--- src/rtl/coreaxitoahbl_rdbuf_drain_ctrl.sv ---
// Read-side drain sequencer for the AXI-to-AHBL buffer RAM: issues burst reads,
// absorbs the two-cycle RAM read latency in a 4-entry skid FIFO and streams beats out.
//   state   | meaning
//   S_IDLE  | waiting for a descriptor; the first read is issued on the accept edge
//   S_READ  | issuing the remaining reads, throttled by FIFO space
//   S_DRAIN | all reads issued, waiting for the last beat handshake
module coreaxitoahbl_rdbuf_drain_ctrl #(
  parameter int AXI_DWIDTH = 64,
  parameter int AXI_LWIDTH = 4
) (
  input  logic                  rdCLK,
  input  logic                  RESETN,
  input  logic                  desc_valid,
  output logic                  desc_ready,
  input  logic [AXI_LWIDTH-1:0] desc_addr,
  input  logic [7:0]            desc_len,
  input  logic                  abort,
  output logic [AXI_LWIDTH-1:0] rdAddr,
  input  logic [AXI_DWIDTH-1:0] rdData,
  output logic                  out_valid,
  input  logic                  out_ready,
  output logic [AXI_DWIDTH-1:0] out_data,
  output logic                  out_last,
  output logic                  busy,
  output logic                  done
);

  typedef enum logic [1:0] {
    S_IDLE  = 2'd0,
    S_READ  = 2'd1,
    S_DRAIN = 2'd2
  } state_t;

  state_t                state_q, state_d;
  logic                  init_q;
  logic [AXI_LWIDTH-1:0] rdaddr_q, rdaddr_d;
  logic [7:0]            beats_left_q, beats_left_d;
  logic [1:0]            inflight_q, inflight_d;
  logic                  p1_vld_q, p1_vld_d, p1_last_q, p1_last_d;
  logic                  p2_vld_q, p2_vld_d, p2_last_q, p2_last_d;
  logic [AXI_DWIDTH-1:0] fifo_data_q [4];
  logic [3:0]            fifo_last_q;
  logic [1:0]            wr_ptr_q, wr_ptr_d, rd_ptr_q, rd_ptr_d;
  logic [2:0]            count_q, count_d;
  logic                  done_q, done_d;

  logic accept, issue, issue_last, push, pop, flush, head_last, has_room;

  assign desc_ready = (state_q == S_IDLE) & init_q & ~abort;
  assign accept     = desc_valid & desc_ready;
  assign out_valid  = (count_q != 3'd0);
  assign pop        = out_valid & out_ready;
  assign head_last  = fifo_last_q[rd_ptr_q];
  // Space is reserved for every read still travelling through the RAM pipeline.
  assign has_room   = (4'(count_q) + 4'(inflight_q)) < 4'd4;

  assign rdAddr   = rdaddr_q;
  assign out_data = out_valid ? fifo_data_q[rd_ptr_q] : '0;
  assign out_last = out_valid & head_last;
  assign busy     = (state_q != S_IDLE);
  assign done     = done_q;

  always_comb begin
    state_d      = state_q;
    rdaddr_d     = rdaddr_q;
    beats_left_d = beats_left_q;
    issue        = 1'b0;
    issue_last   = 1'b0;
    done_d       = 1'b0;
    flush        = 1'b0;
    case (state_q)
      S_IDLE: begin
        if (accept) begin
          issue        = 1'b1;
          rdaddr_d     = desc_addr;
          beats_left_d = desc_len;
          issue_last   = (desc_len == 8'd0);
          state_d      = issue_last ? S_DRAIN : S_READ;
        end
      end
      S_READ: begin
        if (abort) begin
          flush   = 1'b1;
          state_d = S_IDLE;
        end else if (has_room) begin
          issue        = 1'b1;
          rdaddr_d     = rdaddr_q + AXI_LWIDTH'(1);
          beats_left_d = beats_left_q - 8'd1;
          issue_last   = (beats_left_q == 8'd1);
          if (issue_last) state_d = S_DRAIN;
        end
      end
      S_DRAIN: begin
        if (abort) begin
          flush   = 1'b1;
          state_d = S_IDLE;
        end else if (pop && head_last) begin
          done_d  = 1'b1;
          state_d = S_IDLE;
        end
      end
      default: state_d = S_IDLE;
    endcase
  end

  // Two-stage tag pipeline mirrors rdAddr register -> RAM address register.
  always_comb begin
    push      = p2_vld_q & ~flush;
    p1_vld_d  = issue;
    p1_last_d = issue_last;
    p2_vld_d  = p1_vld_q & ~flush;
    p2_last_d = p1_last_q;
    if (flush) begin
      inflight_d = 2'd0;
      wr_ptr_d   = 2'd0;
      rd_ptr_d   = 2'd0;
      count_d    = 3'd0;
    end else begin
      inflight_d = inflight_q + 2'(issue) - 2'(push);
      wr_ptr_d   = wr_ptr_q + 2'(push);
      rd_ptr_d   = rd_ptr_q + 2'(pop);
      count_d    = count_q + 3'(push) - 3'(pop);
    end
  end

  always_ff @(posedge rdCLK or negedge RESETN) begin
    if (!RESETN) begin
      state_q      <= S_IDLE;
      init_q       <= 1'b0;
      rdaddr_q     <= '0;
      beats_left_q <= 8'd0;
      inflight_q   <= 2'd0;
      p1_vld_q     <= 1'b0;
      p1_last_q    <= 1'b0;
      p2_vld_q     <= 1'b0;
      p2_last_q    <= 1'b0;
      wr_ptr_q     <= 2'd0;
      rd_ptr_q     <= 2'd0;
      count_q      <= 3'd0;
      fifo_last_q  <= 4'd0;
      done_q       <= 1'b0;
    end else begin
      state_q      <= state_d;
      init_q       <= 1'b1;
      rdaddr_q     <= rdaddr_d;
      beats_left_q <= beats_left_d;
      inflight_q   <= inflight_d;
      p1_vld_q     <= p1_vld_d;
      p1_last_q    <= p1_last_d;
      p2_vld_q     <= p2_vld_d;
      p2_last_q    <= p2_last_d;
      wr_ptr_q     <= wr_ptr_d;
      rd_ptr_q     <= rd_ptr_d;
      count_q      <= count_d;
      done_q       <= done_d;
      if (push) fifo_last_q[wr_ptr_q] <= p2_last_q;
    end
  end

  // Payload storage needs no reset: out_data is masked while the FIFO is empty.
  always_ff @(posedge rdCLK) begin
    if (push) fifo_data_q[wr_ptr_q] <= rdData;
  end

endmodule

--- config.mk ---
export PLATFORM = asap7
export DESIGN_NAME = coreaxitoahbl_rdbuf_drain_ctrl
export DESIGN_NICKNAME = d
export VERILOG_FILES = /design/src/rtl/coreaxitoahbl_rdbuf_drain_ctrl.sv
export SDC_FILE = /design/constraint.sdc
export NUM_CORES = 1
export LEC_CHECK = 0
export BUFFER_PORTS_ARGS = -buffer_cell BUFx2_ASAP7_75t_R
export CAP_MARGIN = 20
export CORE_MARGIN = 1.2
export CORE_UTILIZATION = 55
export CORNER = WC
export CTS_BUF_LIST = BUFx8_ASAP7_75t_R
export DETAILED_ROUTE_END_ITERATION = 10
export PLACE_DENSITY = 0.77
export SLEW_MARGIN = 15
export SYNTH_ARGS = -nofsm -noshare
export SYNTH_HDL_FRONTEND = slang
export SYNTH_SLANG_ARGS = --single-unit
--- constraint.sdc ---
# times in ps, capacitances in fF
create_clock -name rdCLK -period 1550 [get_ports rdCLK]
set_input_delay 0 -clock rdCLK [delete_from_list [all_inputs] [get_ports rdCLK]]
set_output_delay 0 -clock rdCLK [all_outputs]
set_load 1 [all_outputs]
=== Word-level counts from Yosys, hierarchy flattened ===
Memories as Yosys holds them, arrays and structs flattened.
Index checks and enable logic that the tools add are counted.

* Bits in registers: 33
* Bits in writable memories: 256
* Bits of input ports: 81
* Output and inout port bits: 73
* Logic and storage cells: 97
* Memories kept: 1

{| class="wikitable"
|+ Memory list
! name !! words !! bits a word !! read ports !! clocked after memory_dff !! wr ports !! line !! text
|-
| fifo_data_q || 4 || 64 || 1 || 0 || 1 || 41 || <nowiki>logic [AXI_DWIDTH-1:0] fifo_data_q [4];</nowiki>
|}

* $add $sub $neg: 9
* $lt $le $gt $ge: 4
* Equal/unequal tests: 9
* Muxes and demuxes: 41
* Bitwise gates (word level): 9
* Reductions and logical operators: 10

{| class="wikitable"
|+ Operators by type and width
! kind !! number
|-
| $mux 64 || 1
|-
| $mux 8 || 3
|-
| $mux 2 || 10
|-
| $pmux 8 s2 || 1
|-
| $mux 1 || 15
|-
| $mux 4 || 3
|-
| $ne 3x3->1 const B || 3
|-
| $eq 8x1->1 const B || 1
|-
| $logic_not 8->1 || 1
|-
| $pmux 4 s2 || 1
|-
| $reduce_and 4->1 || 2
|-
| $sub 8x1->8 const B || 1
|-
| $and 1x1->1 || 7
|-
| $add 2x1->2 || 3
|-
| $lt 2x3->1 const B || 2
|-
| $ne 2x2->1 const B || 3
|-
| $pmux 2 s3 || 1
|-
| $add 3x2->4 || 1
|-
| $add 4x1->4 const B || 1
|-
| $bwmux 4 || 1
|-
| $lt 4x3->1 const B || 1
|-
| $pmux 1 s2 || 2
|-
| $reduce_bool 2->1 || 2
|-
| $add 3x1->3 || 1
|-
| other kinds (13) || 15
|}

=== Longest topological paths before layout ===
Gate-level depths: netlist of the first run.

* Word-level depth: 9
* Gate-level depth with buffers: 9
* Depth with buffers taken out: 8

=== Worst setup path after synthesis of the first run ===
OpenSTA, ideal clock, no wires.

* Path type: reg2reg
* Start point: register state_q[0]
* End point: register count_q[2]
* Library setup time: 33.8 ps
* Data arrival time: 493.6 ps
* Data required time: 1516.2 ps
* Slack: 1022.6 ps
* Stages on the path, launching flop included: 9
* Buffers on the path: 0
* Period minus slack after synthesis: 527.4 ps
* Path through: DFFASRHQNx1 -> XOR2x2 -> AO21x1 -> XOR2x2 -> OR2x2 -> FAx1 -> XNOR2x2 -> XNOR2x2 -> AND2x2

* Longest elaborated chain between the ends: 8
* Elaborated cells on any way between the ends: 9
* Those cells by class: add/sub: 2; eq/ne: 2; mux: 2; bitwise: 2; reduce/logical: 1

{| class="wikitable"
|+ RTL lines
! what !! line !! text
|-
| start: declaration || 34 || <nowiki>state_t state_q, state_d;</nowiki>
|-
| start signal: assignment || 143 || <nowiki>state_q <= state_d;</nowiki>
|-
| $eq 2x2->1 / $eq 2x1->1 (equally long branches) || 71 || <nowiki>case (state_q)</nowiki>
|-
| $reduce_or 2->1 (no source line) * || -- ||
|-
| $mux 1 * || -- ||
|-
| $not 1->1 || 108 || <nowiki>push = p2_vld_q & ~flush;</nowiki>
|-
| $and 1x1->1 || 108 ||
|-
| $add 3x1->3 || 122 || <nowiki>count_d = count_q + 3'(push) - 3'(pop);</nowiki>
|-
| $sub 3x1->3 || 122 ||
|-
| $mux 3 * || 113 || <nowiki>if (flush) begin</nowiki>
|-
| named net count_d[2] || 44 || <nowiki>logic [2:0] count_q, count_d;</nowiki>
|-
| end signal: assignment || 154 || <nowiki>count_q <= count_d;</nowiki>
|-
| end: declaration || 44 ||
|}

The timed path passes the listed nets; every way through them passes the cells marked *.
A chain may end at the register's enable or synchronous reset.

=== Final worst setup path of the first run ===
* Start point: register state_q[1]
* End point: memory fifo_data_q[0][41]

* Longest elaborated chain between the ends: 7
* Elaborated cells on any way between the ends: 8
* Those cells by class: eq/ne: 2; mux: 3; bitwise: 2; reduce/logical: 1

{| class="wikitable"
|+ RTL lines
! what !! line !! text
|-
| $eq 2x2->1 / $eq 2x1->1 (equally long branches) || 71 ||
|-
| $reduce_or 2->1 (no source line) * || -- ||
|-
| $mux 1 * || -- ||
|-
| $not 1->1 * || 108 ||
|-
| $and 1x1->1 * || 108 ||
|-
| $mux 1 * || 162 || <nowiki>if (push) fifo_data_q[wr_ptr_q] <= rdData;</nowiki>
|-
| $mux 1 (not written as such) * || 162 ||
|-
| end: declaration || 41 ||
|}

Every way passes the cells marked *; elsewhere a longest branch is shown, timed or not.

==> results of run 1 <==
==> cell families (layout without fill, tap and decap cells) <==
family,count (synthesis),in the layout,synth area share
AO/OA/AOI/OAI,505,505,0.258
XOR/XNOR,11,11,0.00900
adder cells (fa/ha/maj),1,1,0.00104
buffers and inverters,269,702,0.0845
flip-flops,289,289,0.445
other,1,34,0.000223
AND/OR/NAND/NOR,449,449,0.203
==> cells in the mapped netlist, types with 12 or more instances <==
master	n	area share
AO21x1	270	0.12
DFFHQNx1	256	0.38
NOR2x1	193	0.086
INVx1	154	0.034
NAND2x1	143	0.064
OA211x2	130	0.077
BUFx2	86	0.032
OA21x2	80	0.042
AND2x2	76	0.034
DFFASRHQNx1	33	0.064
BUFx3	18	0.0080
AND3x1	12	0.0054
==> sequential cells by signal, indices dropped and copies added (netlist names) <==
register      flops
p1_last_q         1
init_q            1
rdAddr            4
p1_vld_q          1
inflight_q        2
rd_ptr_q          2
p2_last_q         1
fifo_last_q       4
state_q           2
p2_vld_q          1
done              1
wr_ptr_q          2
count_q           3
fifo_data_q     256
beats_left_q      8
==> cell type report <==
type                            count  area, um^2  share of cell area
Tap cell                          138        4.02              0.0170
Clock buffer                       44        7.70              0.0326
Tie cell                           34        1.49             0.00629
Multi-Input combinational cell    966        92.2               0.390
Inverter                          155        6.82              0.0289
Sequential cell                   289        87.2               0.369
Timing Repair Buffer              483        36.1               0.153
Clock inverter                     20       0.933             0.00395
==> report_power, final <==
group	switching (mW)	internal (mW)	total (mW)
Sequential	0.0599	0.329	0.390
Combinational	0.187	0.275	0.464
Clock	0.0607	0.0769	0.138
Total	0.308	0.681	0.992
==> layer usage <==
layer | global-route usage | wire, um | share of wire | vias to the layer above
M1 | - | - | - | 5882
M2 | 0.242 | 1540 | 0.39 | 7789
M3 | 0.215 | 1910 | 0.49 | 765
M4 | 0.0225 | 356 | 0.091 | 136
M5 | 0.0223 | 117 | 0.030 | 0
M6 | 0 | 0 | 0 | 0
M7 | 0 | 0 | 0 | -
==> repair_timing <==
item | CTS | global route
hold endpoints to repair | 315 | 5
hold buffers | 311 | 3
gates resized for setup | 0 | 0
==> worst paths after layout <==
path                            startpoint                 end  slack, ps  depth (start not counted)
worst min-delay path            rdData[54]  fifo_data_q[1][54]          4                          5
min in group asynchronous           RESETN     beats_left_q[0]         18                          5
max in group asynchronous           RESETN      fifo_last_q[1]       1479                          5
worst max register to register  state_q[1]  fifo_data_q[0][41]        826                          7
worst max-delay path            state_q[1]  fifo_data_q[0][41]        826                          7
worst min register to register   p1_last_q           p2_last_q         66                          1
==> worst register-to-register path, stage delays in order, from the launching register on <==
cell and delay (ps):
DFFASRHQNx1 131, XOR2x2 74, NAND2x2 45, AND4x1 151, BUFx5 171, NOR2x1 73, AO21x1 41, BUFx2 30
==> flow_metrics.env, run 1 <==
export IMPL_outcome="complete, no violations"
export IMPL_rows=69
export IMPL_root_buffer="BUFx8"
export IMPL_hold_ws_ps=3.81
export IMPL_drc=0
export IMPL_worst_slack_ps=826
export IMPL_avgSynthCellArea_um2=0.128
export IMPL_postCtsSetupBuffers=0
export IMPL_grt_max_degree=92
export IMPL_yosysUniqueCellTypes=38
export IMPL_final_util=0.675
export IMPL_critPathArrivalTime_ps=831
export IMPL_finalNetCount=2048
export IMPL_instances_no_fill=2129
export IMPL_layout_drive_gt1_share=0.420
export IMPL_coreArea_um2=350
export IMPL_min_period_ps=724
export IMPL_synth_main_ff_cell="DFFHQNx1"
export IMPL_finalCritPeriodShare=0.467
export IMPL_slew_viol_final=0
export IMPL_vias_per_cell=6.84
export IMPL_crit_family="simple AND/OR/NAND/NOR gates"
export IMPL_synthCells=1525
export IMPL_end_kind="flip-flop"
export IMPL_min_path_type="in2reg"
export IMPL_wl_per_cell_um=1.84
export IMPL_firstDrtPassIters=4
export IMPL_rsz0062_at_grt="no"
export IMPL_slowest_delay_ps=166
export IMPL_grt_pass1_vias=13800
export IMPL_setup_viol=0
export IMPL_vias=14600
export IMPL_worstPathMaxFanout=79
export IMPL_critPathSlowestCell="BUFx5"
export IMPL_die_y_um=21.3
export IMPL_wl_um=3920
export IMPL_grt_pass1_wl_um=6390
export IMPL_fillCellCount=1809
export IMPL_seq_area_frac_synth=0.445
export IMPL_grt_ovfl_total=0
export IMPL_synth_area_um2=196
export IMPL_synth_ff_latch_count=289
export IMPL_timing_setup_tns_ps=0
export IMPL_area_growth_pct=20.6
export IMPL_initial_core_util=0.560
export IMPL_dpl_hpwl_um=2190
export IMPL_htree_levels=2
export IMPL_numCtsBuffers=37
export IMPL_tightest_slew_ps=256
export IMPL_cp_cell_sequence="XOR2x2 -> NAND2x2 -> AND4x1 -> BUFx5 -> NOR2x1 -> AO21x1 -> BUFx2"
export IMPL_place_ws_ps=875
export IMPL_max_slew_margin=0.199
export IMPL_synthArstFlopShare=0.114
export IMPL_powerDensity_nw_per_um2=4190
export IMPL_dieArea_um2=453
export IMPL_final_common_cell="BUFx2"
export IMPL_finalHoldViolations=0
export IMPL_max_freq_mhz=1380
export IMPL_skew_ps=8.30
export IMPL_antenna_cells=0
export IMPL_cap_violations=0
export IMPL_cts_tree="done"
export IMPL_clockBufferDepth=3
export IMPL_place_detailed_instances=1749
export IMPL_postPlaceCellArea_um2=204
export IMPL_port_buffers=153
export IMPL_worstSetupStartpointType="flip-flop"
export IMPL_total_power_mw=0.992
export IMPL_io_pins=154
export IMPL_globalplace_congestion=0.527
export IMPL_peakVddDrop_mv=1.20
export IMPL_power_leakage_nw=2630
export IMPL_die_w_um=21.3
export IMPL_cp_num_buf_inv=2
export IMPL_ant_nets=0
export IMPL_clkLatencyLatePin_ps=115
export IMPL_critPathKind="reg2reg"
export IMPL_cts_clk_slew_worst_paths_ps=22
export IMPL_drt_iter0_markers=327
export IMPL_final_area_um2=236
export IMPL_cp_required_ps=1656
export IMPL_yosysWarnings=1
export IMPL_grt_total_usage=0.103
export IMPL_cts_sinks=289
export IMPL_most_common_layout_cells="BUFx2 (469), AO21x1 (270), DFFHQNx1 (256)"
(Power assumes the default switching activity.)
==> run 2: changes to the inputs <==
--- a/config.mk
+++ b/config.mk
@@ -5,6 +5,7 @@
 export SDC_FILE = /design/constraint.sdc
 export NUM_CORES = 1
 export LEC_CHECK = 0
+export ABC_AREA = 1
 export BUFFER_PORTS_ARGS = -buffer_cell BUFx2_ASAP7_75t_R
 export CAP_MARGIN = 20
 export CORE_MARGIN = 1.2
@@ -12,7 +13,7 @@
 export CORNER = WC
 export CTS_BUF_LIST = BUFx8_ASAP7_75t_R
 export DETAILED_ROUTE_END_ITERATION = 10
-export PLACE_DENSITY = 0.77
+export PLACE_DENSITY = 0.8
 export SLEW_MARGIN = 15
 export SYNTH_ARGS = -nofsm -noshare
 export SYNTH_HDL_FRONTEND = slang
==> constraint.sdc (replaced) <==
# times in ps, capacitances in fF
create_clock -name rdCLK -period 650 [get_ports rdCLK]
set_input_delay 0 -clock rdCLK [delete_from_list [all_inputs] [get_ports rdCLK]]
set_output_delay 0 -clock rdCLK [all_outputs]
set_load 1 [all_outputs]
==> run 2 against run 1 <==
Critical path depth grew 3. Clock power grew 140%. Hold slack gained 2.5 ps. Total power grew 130%. Critical endpoint is now fifo_data_q[2][44]. Critical path type unchanged.
==> flow_metrics.env, run 2 <==
export IMPL_outcome="complete, no violations"
export IMPL_io_pins=154
export IMPL_fillCellCount=1658
export IMPL_postCtsSetupBuffers=0
export IMPL_cts_sinks=289
export IMPL_cp_required_ps=744
export IMPL_rows=68
export IMPL_skew_ps=6.62
export IMPL_synth_ff_latch_count=289
export IMPL_synth_fa_ha_area_frac=0.00106
export IMPL_port_buffers=153
export IMPL_grt_total_usage=0.104
export IMPL_critPathSlowestCell="DFFASRHQNx1"
export IMPL_tightest_slew_ps=276
export IMPL_max_freq_mhz=1650
export IMPL_drc=0
export IMPL_cts_tree="done"
export IMPL_globalplace_congestion=0.531
export IMPL_finalNetCount=1948
export IMPL_wl_um=3910
export IMPL_vias=14300
export IMPL_slowest_delay_ps=122
export IMPL_yosys_area_share_simple=0.155
export IMPL_seq_area_frac_synth=0.452
export IMPL_cp_cell_sequence="INVx2 -> NOR2x1 -> NOR2x1 -> OAI21x1 -> BUFx2 -> OR3x1 -> BUFx5 -> NAND2x1 -> OA21x2 -> BUFx2"
export IMPL_finalCritPeriodShare=0.935
export IMPL_synth_comb_area_leader="compound AO/OA/AOI/OAI gates"
export IMPL_end_kind="flip-flop"
export IMPL_htree_levels=2
export IMPL_synth_commonest_cells="AO21x1 (282), NAND2x1 (276), OA21x2 (262), DFFHQNx1 (256), BUFx2 (76)"
export IMPL_top_regs="fifo_data_q x256, beats_left_q x8"
export IMPL_setup_viol=0
export IMPL_clockBufferDepth=3
export IMPL_synth_compound_area_frac=0.325
export IMPL_worstSetupStartpointType="flip-flop"
export IMPL_avgSynthCellArea_um2=0.136
export IMPL_powerDensity_nw_per_um2=9950
export IMPL_largest_register="fifo_data_q"
export IMPL_worst_slack_ps=42.2
export IMPL_area_growth_pct=20.9
export IMPL_hold_ws_ps=6.31
export IMPL_grt_pass1_wl_um=6430
export IMPL_firstDrtPassIters=6
export IMPL_die_y_um=21.1
export IMPL_post_cts_resized=0
export IMPL_clkLatencyLatePin_ps=113
export IMPL_max_slew_margin=0.137
export IMPL_drt_iter0_markers=230
export IMPL_synthArstFlopShare=0.114
export IMPL_initial_core_util=0.563
export IMPL_yosysWarnings=1
export IMPL_coreArea_um2=342
export IMPL_die_w_um=21.1
export IMPL_timing_setup_tns_ps=0
export IMPL_yosysUniqueCellTypes=33
export IMPL_yosysTopAreaCell="DFFHQNx1"
export IMPL_rsz0062_at_grt="no"
export IMPL_vias_per_cell=7.07
export IMPL_dpl_hpwl_um=2350
export IMPL_cap_violations=0
export IMPL_ant_nets=0
export IMPL_critPathArrivalTime_ps=702
export IMPL_min_period_ps=608
export IMPL_critPathKind="reg2reg"
export IMPL_peakVddDrop_mv=3.31
export IMPL_slew_viol_final=0
export IMPL_finalHoldViolations=0
export IMPL_synth_xor_area_share=0.00250
export IMPL_numCtsBuffers=36
export IMPL_grt_ovfl_total=0
export IMPL_synth_area_um2=193
export IMPL_wl_per_cell_um=1.93
export IMPL_most_common_layout_cells="BUFx2 (467), AO21x1 (282), NAND2x1 (276)"
export IMPL_synthCells=1412
export IMPL_layout_drive_gt1_share=0.434
export IMPL_holdBufCountCts=303
export IMPL_ys_top_cells_by_area="DFFHQNx1 (39%), OA21x2 (14%), AO21x1 (13%)"
export IMPL_antenna_cells=0
export IMPL_place_detailed_instances=1661
export IMPL_min_path_type="in2reg"
export IMPL_root_buffer="BUFx8"
export IMPL_total_power_mw=2.32
export IMPL_synth_top_cell_area_share=0.387
export IMPL_worstPathMaxFanout=58
export IMPL_instances_no_fill=2024
export IMPL_place_ws_ps=94.7
export IMPL_synth_most_common_cell="AO21x1"
export IMPL_largest_reg_flops=256
export IMPL_power_leakage_nw=2640
export IMPL_grt_pass1_vias=13700
export IMPL_grt_max_degree=70
export IMPL_dieArea_um2=446
export IMPL_synth_main_ff_cell="DFFHQNx1"
export IMPL_cts_clk_slew_worst_paths_ps=22
export IMPL_final_common_cell="BUFx2"
==> run 2: changes by cell type after synthesis, moves of 8 or more <==
cell / delta
OA21x2: +182
NOR2x1: -170
NAND2x1: +133
OA211x2: -130
INVx1: -120
AND2x2: -70
AOI21x1: +69
AO21x1: +12
BUFx2: -10
OAI21x1: +10
BUFx3: -8
==> run 2: cell type report <==
type | count | area [um^2] | share of cell area
multi-input cells | 977 | 93.3 | 0.400
flip-flops and latches | 289 | 87.2 | 0.374
repair buffers | 492 | 36.9 | 0.158
clock buffers | 45 | 7.87 | 0.0338
well taps | 136 | 3.97 | 0.0170
inverters | 36 | 1.68 | 0.00719
tie cells | 34 | 1.49 | 0.00638
clock inverters | 15 | 0.685 | 0.00294
==> run 2: metrics by stage <==
step                       util  cell area (um^2)
after global routing      0.681               233
final                     0.681               233
after CTS                 0.681               233
after floorplan               -               194
after detailed placement  0.592               202
after global placement    0.592               202
==> run 2: critical path: cells and delay by family (launching register included) <==
family / cells / cell delay (ps)
buffers and inverters: 4 / 185
flip-flops: 1 / 122
AND/OR/NAND/NOR: 4 / 166
AO/OA/AOI/OAI: 2 / 68
==> run 2: per-layer routing <==
layer  vias to the layer above  global-route usage  wire (um)
M7                           -                   0          0
M6                           0                   0          0
M5                           0              0.0255        135
M4                         150              0.0225        334
M3                         776               0.222       1970
M2                        7737               0.235       1470
M1                        5656                   -          -
==> run 2: power breakdown <==
part	switching (mW)	total (mW)	leakage [nW]	internal, mW
clock	0.142	0.328	155	0.186
sequential	0.124	0.862	922	0.736
combinational	0.497	1.13	1560	0.632
total	0.763	2.32	2640	1.55
==> run 2: kinds of logic after synthesis <==
family                   after synthesis
AO/OA/AOI/OAI                        638
XOR/XNOR                               3
adder cells (fa/ha/maj)                1
buffers and inverters                145
flip-flops                           289
other                                  1
AND/OR/NAND/NOR                      335
==> run 2: worst paths after layout <==
path | cells after the start | endpoint | from | slack [ps]
max in group asynchronous | 5 | count_q[0] | RESETN | 572
setup / recovery | 10 | fifo_data_q[2][44] | state_q[0] | 42
hold reg to reg | 1 | p2_last_q | p1_last_q | 70
min in group asynchronous | 5 | rdAddr[3] | RESETN | 21
setup reg to reg | 10 | fifo_data_q[2][44] | state_q[0] | 42
hold / removal | 5 | beats_left_q[0] | desc_len[0] | 6
==> run 3: changes to the inputs <==
--- a/config.mk
+++ b/config.mk
@@ -5,7 +5,7 @@
 export SDC_FILE = /design/constraint.sdc
 export NUM_CORES = 1
 export LEC_CHECK = 0
-export ABC_AREA = 1
+export ABC_AREA = 0
 export BUFFER_PORTS_ARGS = -buffer_cell BUFx2_ASAP7_75t_R
 export CAP_MARGIN = 20
 export CORE_MARGIN = 1.2
==> run 3 against run 2 <==
Critical path depth fell by 4. First-iteration DRC count rose by 18%. Non-clock buffer count fell by 1. Largest cell class unchanged. Sequential power rose by 8.0%. Routed wire length rose by 0.74%.
==> flow_metrics.env, run 3 (synthesis gave the netlist of run 1 again) <==
export IMPL_outcome="complete, no violations"
export IMPL_grt_pass1_vias=14000
export IMPL_clkLatencyLatePin_ps=114
export IMPL_grt_max_degree=70
export IMPL_largest_reg_flops=256
export IMPL_worstPathMaxFanout=38
export IMPL_cap_violations=0
export IMPL_r2r_setup_slack_ps=80
export IMPL_wl_per_cell_um=1.84
export IMPL_cts_tree="done"
export IMPL_antenna_cells=0
export IMPL_tightest_slew_ps=256
export IMPL_max_freq_mhz=1710
export IMPL_fillCellCount=1720
export IMPL_end_kind="output port"
export IMPL_regToRegStartpoint="state_q[0]"
export IMPL_ant_nets=0
export IMPL_r2r_end="fifo_data_q[2][15]"
export IMPL_seq_power_share=0.396
export IMPL_place_detailed_instances=1762
export IMPL_die_y_um=21.3
export IMPL_cts_clk_slew_worst_paths_ps=21
export IMPL_min_from="rdData[52]"
export IMPL_final_common_cell="BUFx2"
export IMPL_p_switching_mw=0.735
export IMPL_globalplace_congestion=0.538
export IMPL_wl_um=3940
export IMPL_cp_required_ps=650
export IMPL_die_w_um=21.3
export IMPL_min_period_ps=585
export IMPL_vias=14600
export IMPL_finalCritPeriodShare=0.900
export IMPL_port_buffers=153
export IMPL_switching_share=0.313
export IMPL_grt_total_usage=0.103
export IMPL_critPathArrivalTime_ps=585
export IMPL_r2r_cells=7
export IMPL_drt_iter0_markers=271
export IMPL_initial_core_util=0.560
export IMPL_hold_ws_ps=4.41
export IMPL_layout_drive_gt1_share=0.422
export IMPL_power_leakage_nw=2660
export IMPL_whs_endpoint="fifo_data_q[0][52]"
export IMPL_p_int_mw=1.61
export IMPL_postCtsSetupBuffers=0
export IMPL_rows=69
export IMPL_clockBufferDepth=3
export IMPL_m3WireLength_um=1950
export IMPL_coreArea_um2=350
export IMPL_p_clk_frac=0.137
export IMPL_slew_viol_final=0
export IMPL_setup_viol=0
export IMPL_grt_ovfl_total=0
export IMPL_drc=0
export IMPL_instances_no_fill=2140
export IMPL_io_pins=154
export IMPL_vias_per_cell=6.82
export IMPL_numCtsBuffers=37
export IMPL_powerDensity_nw_per_um2=9920
export IMPL_dpl_hpwl_um=2280
export IMPL_worstSetupStartpointType="flip-flop"
export IMPL_finalHoldViolations=0
export IMPL_timing_setup_tns_ps=0
export IMPL_max_slew_margin=0.201
export IMPL_wl_m2_um=1470
export IMPL_finalNetCount=2056
export IMPL_largest_register="fifo_data_q"
export IMPL_cts_sinks=289
export IMPL_min_path_type="in2reg"
export IMPL_rsz0062_at_grt="no"
export IMPL_grt_pass1_wl_um=6400
export IMPL_firstDrtPassIters=4
export IMPL_htree_levels=2
export IMPL_dieArea_um2=453
export IMPL_area_growth_pct=20.9
export IMPL_p_comb_frac=0.467
export IMPL_root_buffer="BUFx8"
export IMPL_critPathKind="reg2out"
export IMPL_most_common_layout_cells="BUFx2 (471), AO21x1 (270), DFFHQNx1 (256)"
export IMPL_wl_m4_um=402
export IMPL_top_regs="fifo_data_q x256, beats_left_q x8"
export IMPL_peakVddDrop_mv=2.78
export IMPL_final_area_um2=237
export IMPL_postPlaceCellArea_um2=206
export IMPL_hold_depth=5
export IMPL_skew_ps=7.02
-- run 3: changes by cell type in the layout (fill, tap and decap cells not counted), moves of 4 or more --
cell	delta
AO21x1	-12
AOI21x1	-69
OA21x2	-182
AND2x2	+70
NAND2x1	-133
OA211x2	+130
NOR2x1	+170
XNOR2x2	+6
BUFx2	+4
OAI21x1	-10
AND4x1	+6
INVx1	+127
-- run 3: stage by stage --
stage	setup slack, ps	utilization	power (mW)
3_3_place_gp	109	0.588	1.95
5_1_grt	45.7	0.677	2.44
6_report	65.2	0.677	2.35
3_5_place_dp	101	0.588	1.96
4_1_cts	72.4	0.676	2.35
2_1_floorplan	123	-	1.77
-- run 3: power groups by stage --
stage	combinational (mW)	sequential [mW]	clock (mW)
2_1_floorplan	0.838	0.929	0
3_3_place_gp	1.01	0.942	0
3_5_place_dp	1.02	0.944	0
4_1_cts	1.10	0.931	0.324
5_1_grt	1.16	0.944	0.339
6_report	1.10	0.931	0.322
-- run 3: critical path: stages (launching register included) --
cell and delay, ps:
DFFASRHQNx1 127, BUFx6f 71, BUFx5 93, NAND2x1 22, OA211x2 57, OA21x2 40
BUFx2 31
-- run 3: timing repair --
| action | in CTS | in global routing |
|---|---|---|
| resized for setup | 0 | 0 |
| hold endpoints to repair | 315 | 5 |
| hold buffers | 307 | 4 |
-- run 3: how the worst max path moves through the flow --
stage / cells after the start / to / from
global route: 6 / out_data[30] / rd_ptr_q[1]
detailed placement: 8 / count_q[2] / state_q[0]
global placement: 8 / count_q[2] / state_q[0]
finish: 6 / out_data[27] / rd_ptr_q[1]
floorplan: 8 / count_q[2] / state_q[0]
CTS: 6 / out_data[28] / rd_ptr_q[1]
-- run 3: layout make-up --
| class | count | area [um^2] | share of cell area |
|---|---|---|---|
| multi-input cells | 966 | 92.2 | 0.389 |
| flip-flops and latches | 289 | 87.2 | 0.368 |
| repair buffers | 491 | 36.7 | 0.155 |
| clock buffers | 42 | 7.35 | 0.0310 |
| inverters | 155 | 6.82 | 0.0288 |
| well taps | 138 | 4.02 | 0.0170 |
| tie cells | 34 | 1.49 | 0.00628 |
| clock inverters | 25 | 1.21 | 0.00511 |
-- run 3: layer usage --
layer  vias up  part of all wire  global-route usage
M6           0                 0                   0
M4         136              0.10              0.0233
M7           -                 0                   0
M2        7751              0.37               0.238
M3         798              0.49               0.217
M5           0             0.031              0.0230
M1        5901                 -                   -
